<file path="config.mk">
export PLATFORM = ihp-sg13g2
export DESIGN_NAME = lau_mul_seq
export DESIGN_NICKNAME = d
export VERILOG_FILES = /design/src/rtl/lau_pkg.sv /design/src/rtl/lau_mul_seq.sv
export SDC_FILE = /design/constraint.sdc
export NUM_CORES = 1
export LEC_CHECK = 0
export BUFFER_PORTS_ARGS = -buffer_cell sg13g2_buf_2
export CAP_MARGIN = 20
export CELL_PAD_IN_SITES_DETAIL_PLACEMENT = 0
export CELL_PAD_IN_SITES_GLOBAL_PLACEMENT = 2
export CORE_UTILIZATION = 30
export DETAILED_ROUTE_END_ITERATION = 16
export PLACE_DENSITY_LB_ADDON = 0.1
export SLEW_MARGIN = 25
export SYNTH_ARGS = -nofsm -noshare
export SYNTH_HDL_FRONTEND = slang
export SYNTH_SLANG_ARGS = --single-unit
</file>
<file path="constraint.sdc">
create_clock -name clk_i -period 5.5 [get_ports clk_i]
set_clock_uncertainty 0.2 [all_clocks]
set_input_delay 1.1 -clock clk_i [delete_from_list [all_inputs] [get_ports clk_i]]
set_output_delay 1.1 -clock clk_i [all_outputs]
set_load 0.05 [all_outputs]
</file>
<file path="src/rtl/lau_pkg.sv">
// rtl/lau_pkg.sv - shared types and constant helpers for the lau arithmetic blocks
package lau_pkg;

  // Multiplier bits retired per iteration: SLOW=1, MEDIUM=2, FAST=4.
  typedef enum logic [1:0] {
    SLOW,
    MEDIUM,
    FAST
  } speed_e;

  // floor(log2(n)) for n >= 1; used for elaboration-time sizing only.
  function automatic int log2floor(input int n);
    int r;
    int v;
    r = 0;
    v = n;
    while (v > 1) begin
      v = v >> 1;
      r = r + 1;
    end
    return r;
  endfunction

endpackage

</file>
<file path="src/rtl/lau_mul_seq.sv">
// rtl/lau_mul_seq.sv - sequential shift-add unsigned multiplier with valid/ready handshakes
module lau_mul_seq #(
  parameter int              WIDTH = 16,
  parameter lau_pkg::speed_e SPEED = lau_pkg::MEDIUM
) (
  input  logic                 clk_i,
  input  logic                 rst_ni,
  input  logic                 clear_i,
  input  logic                 in_valid_i,
  output logic                 in_ready_o,
  input  logic [WIDTH-1:0]     a_i,
  input  logic [WIDTH-1:0]     b_i,
  output logic                 out_valid_o,
  input  logic                 out_ready_i,
  output logic [2*WIDTH-1:0]   p_o,
  output logic                 busy_o
);

  localparam int B     = (SPEED == lau_pkg::SLOW)   ? 1 :
                         (SPEED == lau_pkg::MEDIUM) ? 2 : 4;
  localparam int STEPS = WIDTH / B;
  // One spare bit so the counter can step past STEPS-1 without aliasing.
  localparam int CW    = lau_pkg::log2floor(STEPS) + 1;
  localparam logic [CW-1:0] LAST = CW'(STEPS - 1);

  typedef enum logic [1:0] {
    IDLE,
    BUSY,
    DONE
  } state_e;

  state_e               state_q;
  state_e               state_d;
  logic [WIDTH-1:0]     mcand_q;
  logic [WIDTH-1:0]     mplier_q;
  logic [2*WIDTH-1:0]   acc_q;
  logic [CW-1:0]        cnt_q;
  logic [2*WIDTH-1:0]   partial;
  logic [2*WIDTH-1:0]   addend;
  logic                 accept;
  logic                 last;

  // Accept only from IDLE; clear_i vetoes a simultaneous offer.
  assign accept = (state_q == IDLE) && in_valid_i && !clear_i;
  assign last   = (cnt_q == LAST);

  // Partial product of the multiplicand with the low B multiplier bits,
  // aligned to the digit position being retired this cycle.
  assign partial = {{WIDTH{1'b0}}, mcand_q} * {{(2*WIDTH-B){1'b0}}, mplier_q[B-1:0]};
  assign addend  = partial << (cnt_q * B);

  // Status outputs are pure decodes of the state register.
  assign in_ready_o  = (state_q == IDLE);
  assign busy_o      = (state_q == BUSY);
  assign out_valid_o = (state_q == DONE);
  assign p_o         = acc_q;

  // State register.
  always_ff @(posedge clk_i or negedge rst_ni) begin
    if (!rst_ni) begin
      state_q <= IDLE;
    end else begin
      state_q <= state_d;
    end
  end

  // Next-state logic; clear_i overrides every handshake.
  always_comb begin
    state_d = state_q;
    if (clear_i) begin
      state_d = IDLE;
    end else begin
      case (state_q)
        IDLE:    if (in_valid_i)  state_d = BUSY;
        BUSY:    if (last)        state_d = DONE;
        DONE:    if (out_ready_i) state_d = IDLE;
        default:                  state_d = IDLE;
      endcase
    end
  end

  // Datapath: operand capture, one radix-2^B digit per BUSY cycle, accumulator held otherwise.
  always_ff @(posedge clk_i or negedge rst_ni) begin
    if (!rst_ni) begin
      mcand_q  <= '0;
      mplier_q <= '0;
      acc_q    <= '0;
      cnt_q    <= '0;
    end else if (clear_i) begin
      acc_q    <= '0;
      cnt_q    <= '0;
    end else if (accept) begin
      mcand_q  <= a_i;
      mplier_q <= b_i;
      acc_q    <= '0;
      cnt_q    <= '0;
    end else if (state_q == BUSY) begin
      acc_q    <= acc_q + addend;
      mplier_q <= mplier_q >> B;
      cnt_q    <= cnt_q + 1'b1;
    end
  end

endmodule

</file>
==> metrics.yaml, run 1 <==
critical_path:
  crit_type: "reg2reg"
  required_ns: 5.48
  r2r-start: "mplier_q[0]$_DFFE_PN0P_"
  arrival_ns: 4.48
  ff2ff_path_depth: 22
  path_max_fanout: 8
  start_kind: "flop"
  r2r_slack_ns: 1.00
  r2r_end: "p_o[30]$_DFFE_PN0P_"
  end_kind: "flop"
status:
  failed_checks: "max-fanout violations"
  outcome: "complete, but fails checks"
sta:
  setup_viol: 0
  slew_headroom_pct: 75.6
  rsz0062_at_grt: "false"
  tightest_slew_ns: 0.611
  fin_crit_ns: 4.50
  finalCritPeriodShare_pct: 81.8
  drv_fanout: 1
  final.hold.worst_slack_ns: 0.101
  max_freq_mhz: 222
  hold_viol: 0
  setup_tns_ns: 0
  finalMaxSlewViolations: 0
logic_synthesis:
  synth_area_um2: 14200
  synth_warnings: 1
  syn-mean-instance-area_um2: 11.9
  syn_nets: 1227
  ys_ff_latch: 70
  synth_flop_cell: "dfrbpq_1"
  ys_seq_area_share_pct: 24.1
  syn_inst: 1190
  ys_types: 35
power:
  seqPwrFrac_pct: 35.7
  p_int_mw: 1.54
  clkPwrFrac_pct: 27.9
  powerDensity_nw_per_um2: 154
  max-vdd-ir-drop_v: 0.00240
  p_leak_nw: 2000
  p_comb_share_pct: 36.5
  swShare_pct: 34.7
  p_sw_mw: 0.818
worst_hold_path:
  hold_path.class: "reg2reg"
  min_to: "mplier_q[15]$_DFFE_PN0P_"
  hold_start: "mplier_q[15]$_DFFE_PN0P_"
  hold_depth: 2
floorplan:
  die_h_um: 253
  die_w_um: 253
  tap_cells: 0
  pin_count: 72
  die_area_um2: 63800
  core_um2: 46700
  start_util_pct: 30.4
  row_count: 57
drt:
  initialDrtViolationCount: 483
  firstDrtPassIters: 4
  viasPerCell: 6.64
  routed_wirelength_um: 38400
  drc_errors: 0
  ant_nets: 0
  vias: 8445
  routedWlPerCell_um: 30.2
cells_and_area:
  final_common_cell: "o21ai_1"
  nFillCells: 3252
  multiInputGateArea_um2: 9360
  nets: 1301
  regArea_um2: 3430
  syn2layout_area_growth_pct: 7.78
  diodes: 0
  final_cell_mix: "o21ai_1 (158), nand2_1 (117), buf_1 (99)"
  layout-drive-gt1-share_pct: 7.31
global_routing:
  grt_overflow: 0
  antenna_found_initial: 0
  grt_util_all_layers_pct: 7.94
  first_global_vias: 8617
  grt_max_degree: 17
  grt_pass1_wl_um: 59500
clock_network:
  cts_resized: 0
  cts_tree: "done"
  numCtsBuffers: 17
  clock-sinks: 70
  clk_pin_slew_worst_paths_ns: 0.03
  clockRootBuffer: "buf_8"
  clk_latency_ns: 0.30
  cts_setup_buffers: 0
  holdBufCountCts: 0
  clock_path_buffers: 2
  htreeDepth: 4
job:
  drv_cap: 0
placement:
  hpwlAfterDp_um: 31100
  routabilityCongestion: 0.501
  port_buffers: 71
Yosys cell counts, types with 3 or more instances:
cell type  count  share of area [%]
xnor2_1       25                2.6
inv_1         67                2.6
buf_2         17                1.1
nand3b_1      12                1.1
nand4_1       16                1.2
xor2_1        16                1.6
and4_1        12                1.2
and2_1        54                3.4
nor4_1        12               0.92
or3_1         18                1.6
mux2_1        21                2.7
nand3_1       41                2.6
mux4_1         3               0.80
nor2b_1       17                1.1
nand2b_1      33                2.1
and3_1         8               0.72
a22oi_1       46                3.5
o21ai_1      158                 10
dfrbpq_1      70                 24
nor3_1        34                2.2
buf_1         81                4.1
a21o_1        45                4.0
a221oi_1      32                3.3
buf_8          8                1.3
nor2_1        98                5.0
a21oi_1       91                5.8
or2_1         20                1.3
nand2_1      117                6.0
or4_1          4               0.41
buf_4          9               0.92
how the worst max path moves through the flow:
stage                                  from             endpoint  slack [ns]  depth (start not counted)
detailed placement  mplier_q[0]$_DFFE_PN0P_  p_o[30]$_DFFE_PN0P_        0.99                         22
global route        mplier_q[0]$_DFFE_PN0P_  p_o[30]$_DFFE_PN0P_        0.48                         22
floorplan           mplier_q[1]$_DFFE_PN0P_  p_o[30]$_DFFE_PN0P_        2.07                         23
CTS                 mplier_q[0]$_DFFE_PN0P_  p_o[30]$_DFFE_PN0P_        0.98                         22
global placement    mplier_q[0]$_DFFE_PN0P_  p_o[30]$_DFFE_PN0P_        1.08                         22
finish              mplier_q[0]$_DFFE_PN0P_  p_o[30]$_DFFE_PN0P_        1.00                         22
routing by layer:
| metal | vias to the layer above | wire, µm | GRT usage (%) |
|---|---|---|---|
| Metal5 | - | 12 | 0 |
| Metal4 | 2 | 706 | 0.0405 |
| Metal3 | 130 | 18500 | 13.6 |
| Metal2 | 3954 | 19200 | 18.7 |
| Metal1 | 4359 | - | - |
power by group through the flow:
stage	registers, mW	logic, mW	clock network (mW)
after floorplan	0.853	0.655	0
after global placement	0.849	0.865	0
after detailed placement	0.849	0.859	0
after CTS	0.842	0.863	0.677
after global routing	0.852	0.959	0.701
final	0.841	0.860	0.657
sequential cells by signal, summed over array words and instances (netlist names):
signal / cells
cnt_q: 4
p_o: 32
state_q: 2
mcand_q: 16
mplier_q: 16
critical path, cell delays in order, from the launching register on:
cell      delay (ns)
dfrbpq_1        0.20
buf_1           0.16
buf_1           0.18
buf_1           0.18
nand2_1         0.08
xor2_1          0.13
xor2_1          0.15
a221oi_1        0.33
nand3_1         0.13
o21ai_1         0.20
a21oi_1         0.13
o21ai_1         0.30
o21ai_1         0.18
a22oi_1         0.13
nand3_1         0.20
a21o_1          0.17
a221oi_1        0.24
o21ai_1         0.17
a221oi_1        0.34
o21ai_1         0.15
a21o_1          0.15
a221oi_1        0.15
or3_1           0.12
cell families (layout without fill, tap and decap cells):
group	count (synthesis)	in the layout	share of synthesized area, %
simple gates	499	499	31.2
compound gates	373	373	26.8
flops	70	70	24.1
mux	25	25	3.63
xor+xnor	41	41	4.19
buf+inv	182	264	10.0
layout make-up:
type	instances	area share, %
multi-input combinational	938	61.1
sequential	70	22.4
timing repair buffer	170	8.90
clock buffer	17	4.89
inverter	67	2.38
clock inverter	10	0.355
per-stage QoR:
| step | total power [mW] | util (%) | cells | worst slack [ns] | cell area (µm²) |
|---|---|---|---|---|---|
| finish | 2.36 | 32.8 | 1272 | 1.00 | 15300 |
| detailed placement | 1.71 | 31.0 | 1245 | 0.988 | 14500 |
| floorplan | 1.51 | - | 1190 | 2.07 | 14200 |
| global route | 2.51 | 32.8 | 1272 | 0.481 | 15300 |
| global placement | 1.71 | 31.0 | 1245 | 1.08 | 14500 |
| CTS | 2.38 | 32.8 | 1272 | 0.978 | 15300 |
Note: power is estimated with default switching activity, not from simulation.
==> run 2: changes to the inputs <==
clock period = 3.8 ns   (was 5.5 ns; I/O delays follow)
==> run 2 against run 1 <==
Effect of this change: the run still ends with max-fanout violations unresolved; combinational power up 73%; maximum frequency up 22%; sequential share of layout area down 1.9 points; flip-flop and latch count unchanged; die area unchanged; global-route usage up 0.33 points; routed wire length up 5.1%; via count up 5.7%; largest power group unchanged; highest routed layer unchanged.
==> metrics.yaml, run 2 (synthesis results as in run 1) <==
status:
  outcome: "complete, but fails checks"  # unchanged
  failed_checks: "max-fanout violations"  # unchanged
drt:
  metal3WireLength_um: 19200  # was 18,500 µm
  initialDrtViolationCount: 477  # was 483
  drt-metal2-wl_um: 20700  # was 19,200 µm
  ant_nets: 0  # unchanged
  vias: 8923  # was 8,445
  routed_wirelength_um: 40400  # was 38,400 µm
  viasPerCell: 6.27  # was 6.64
  firstDrtPassIters: 5  # was 4
  routedWlPerCell_um: 28.4  # was 30.2 µm
  wl_metal4_um: 538  # was 706 µm
  drc_errors: 0  # unchanged
sta:
  tightest_slew_ns: 0.707  # was 0.611 ns
  final.setup.worst_slack_ns: 0.110  # was 1.00 ns
  hold_viol: 0  # unchanged
  rsz0062_at_grt: "true"  # was false
  setup_viol: 0  # unchanged
  finalCritPeriodShare_pct: 97.1  # was 81.8%
  fin_crit_ns: 3.69  # was 4.50 ns
  setup_tns_ns: 0  # unchanged
  slew_headroom_pct: 71.8  # was 75.6%
  max_freq_mhz: 271  # was 222 MHz
  drv_fanout: 1  # unchanged
  finalMaxSlewViolations: 0  # unchanged
power:
  p_leak_nw: 1920  # was 2000 nW
  max-vdd-ir-drop_v: 0.00325  # was 0.00240 V
  powerDensity_nw_per_um2: 219  # was 154 nW/µm²
cells_and_area:
  syn2layout_area_growth_pct: 18.6  # was 7.78%
  finalInstanceArea_um2: 16900  # was 15,300 µm²
  fin_cells: 1422  # was 1,272
  largest_register_ff_count: 32  # unchanged
  diodes: 0  # unchanged
  final_cell_mix: "buf_1 (195), o21ai_1 (158), nand2_1 (111)"  # was o21ai_1 (158), nand2_1 (117), buf_1 (99)
  nets: 1451  # was 1,301
  layout-drive-gt1-share_pct: 12.9  # was 7.31%
  nFillCells: 3256  # was 3,252
  final_core_utilization_pct: 36.1  # was 32.8%
  final_common_cell: "buf_1"  # was o21ai_1
placement:
  placed_area_um2: 15200  # was 14,500 µm²
  dpl.cell_count: 1325  # was 1,245
  dp_slack_ns: -0.00242  # was 0.988 ns
  hpwlAfterDp_um: 32000  # was 31,100 µm
  routabilityCongestion: 0.495  # was 0.501
  port_buffers: 71  # unchanged
floorplan:
  row_count: 57  # unchanged
  core_um2: 46700  # unchanged
  pin_count: 72  # unchanged
  die_h_um: 253  # unchanged
  start_util_pct: 30.4  # unchanged
  die_w_um: 253  # unchanged
  tap_cells: 0  # unchanged
  die_area_um2: 63800  # unchanged
clock_network:
  cts_tree: "done"  # unchanged
  holdBufCountCts: 0  # unchanged
  clk_pin_slew_worst_paths_ns: 0.03  # about the same
  clock-sinks: 70  # unchanged
  htreeDepth: 4  # unchanged
  clock_path_buffers: 2  # unchanged
  clk_latency_ns: 0.30  # about the same
  clockRootBuffer: "buf_8"  # unchanged
  numCtsBuffers: 17  # unchanged
global_routing:
  grt_overflow: 0  # unchanged
  first_global_vias: 8946  # was 8,617
  use_metal3_pct: 14.2  # was 13.6%
  grt_use_metal2_pct: 19.4  # was 18.7%
  grt_pass1_wl_um: 61700  # was 59,500 µm
  grt_util_all_layers_pct: 8.28  # was 7.94%
  grt_max_degree: 17  # unchanged
  use_metal4_pct: 0  # was 0.0405%
  antenna_found_initial: 0  # unchanged
  top_usage_layer: "Metal2"  # unchanged
critical_path:
  end_kind: "flop"  # unchanged
  arrival_ns: 3.66  # was 4.48 ns
  path_max_fanout: 7  # was 8
  required_ns: 3.77  # was 5.48 ns
  start_kind: "flop"  # unchanged
  crit_type: "reg2reg"  # unchanged
worst_hold_path:
  hold_path.class: "reg2reg"  # unchanged
job:
  drv_cap: 0  # unchanged
-- run 2: changes by cell type in the layout (fill, tap and decap cells not counted), moves of 6 or more --
cell      previous run  this run
a21oi_1             91        82
a21oi_2              1        10
buf_1               99       195
buf_2               71       108
buf_8                1        13
dfrbpq_1            70        61
dfrbpq_2             0         9
nand2_1            117       111
nand2_2              0         6
-- run 2: path summary, 6_finish.rpt --
| kind | from | endpoint | slack (ns) | cells past startpoint |
|---|---|---|---|---|
| worst max-delay path | mcand_q[4]$_DFFE_PN0P_ | p_o[29]$_DFFE_PN0P_ | 0.11 | 25 |
| worst min-delay path | mplier_q[14]$_DFFE_PN0P_ | mplier_q[14]$_DFFE_PN0P_ | 0.1 | 2 |
| worst max register to register | mcand_q[4]$_DFFE_PN0P_ | p_o[29]$_DFFE_PN0P_ | 0.11 | 25 |
| worst min register to register | mplier_q[14]$_DFFE_PN0P_ | mplier_q[14]$_DFFE_PN0P_ | 0.1 | 2 |
| max in group asynchronous | rst_ni | p_o[27]$_DFFE_PN0P_ | 2.25 | 3 |
| min in group asynchronous | rst_ni | p_o[23]$_DFFE_PN0P_ | 0.50 | 1 |
-- run 2: area by class of cell --
| class | count | area, µm² | area share, % |
|---|---|---|---|
| Timing Repair Buffer | 320 | 2750 | 16.3 |
| Clock buffer | 17 | 749 | 4.45 |
| Sequential cell | 70 | 3450 | 20.4 |
| Inverter | 67 | 365 | 2.16 |
| Multi-Input combinational cell | 938 | 9490 | 56.3 |
| Clock inverter | 10 | 54.4 | 0.323 |
-- run 2: power breakdown --
group | switching [mW] | internal (mW) | total [mW]
sequential | 0.0863 | 1.14 | 1.23
clock | 0.325 | 0.638 | 0.965
combinational | 0.861 | 0.630 | 1.49
-- run 2: worst max-delay path, cell delays in order (launching register included) --
cell and delay (ns):
dfrbpq_2 0.22, o21ai_1 0.16, a221oi_1 0.15, buf_1 0.10, nor4_1 0.17, o21ai_1 0.16
buf_2 0.12, nand3b_1 0.10, buf_4 0.10, a21oi_2 0.08, o21ai_1 0.08, o21ai_1 0.13
nand4_1 0.15, o21ai_1 0.17, nand3_1 0.13, a21o_1 0.17, a221oi_1 0.18, buf_2 0.13
o21ai_1 0.08, a221oi_1 0.19, buf_1 0.12, o21ai_1 0.09, buf_1 0.09, xnor2_1 0.09
a21oi_1 0.09, o21ai_1 0.12
-- run 2: timing repair --
item | CTS | global route
pin swaps | 9 | 66
resized for setup | 3 | 73
endpoints found under the setup margin | 1 | 11
gates cloned | 0 | 0
setup buffers | 8 | 62
-- run 2: layer usage --
layer / part of all wire [%] / vias up
Metal4: 1.3 / 2
Metal5: 0.0050 / -
Metal2: 51 / 4153
Metal1: - / 4655
Metal3: 48 / 113
-- run 2: metrics by stage --
step	hold slack, ns	power [mW]
floorplan	0.0786	2.18
finish	0.0985	3.69
global placement	0.0880	2.57
detailed placement	0.0925	2.57
CTS	0.102	3.57
global route	0.112	3.92
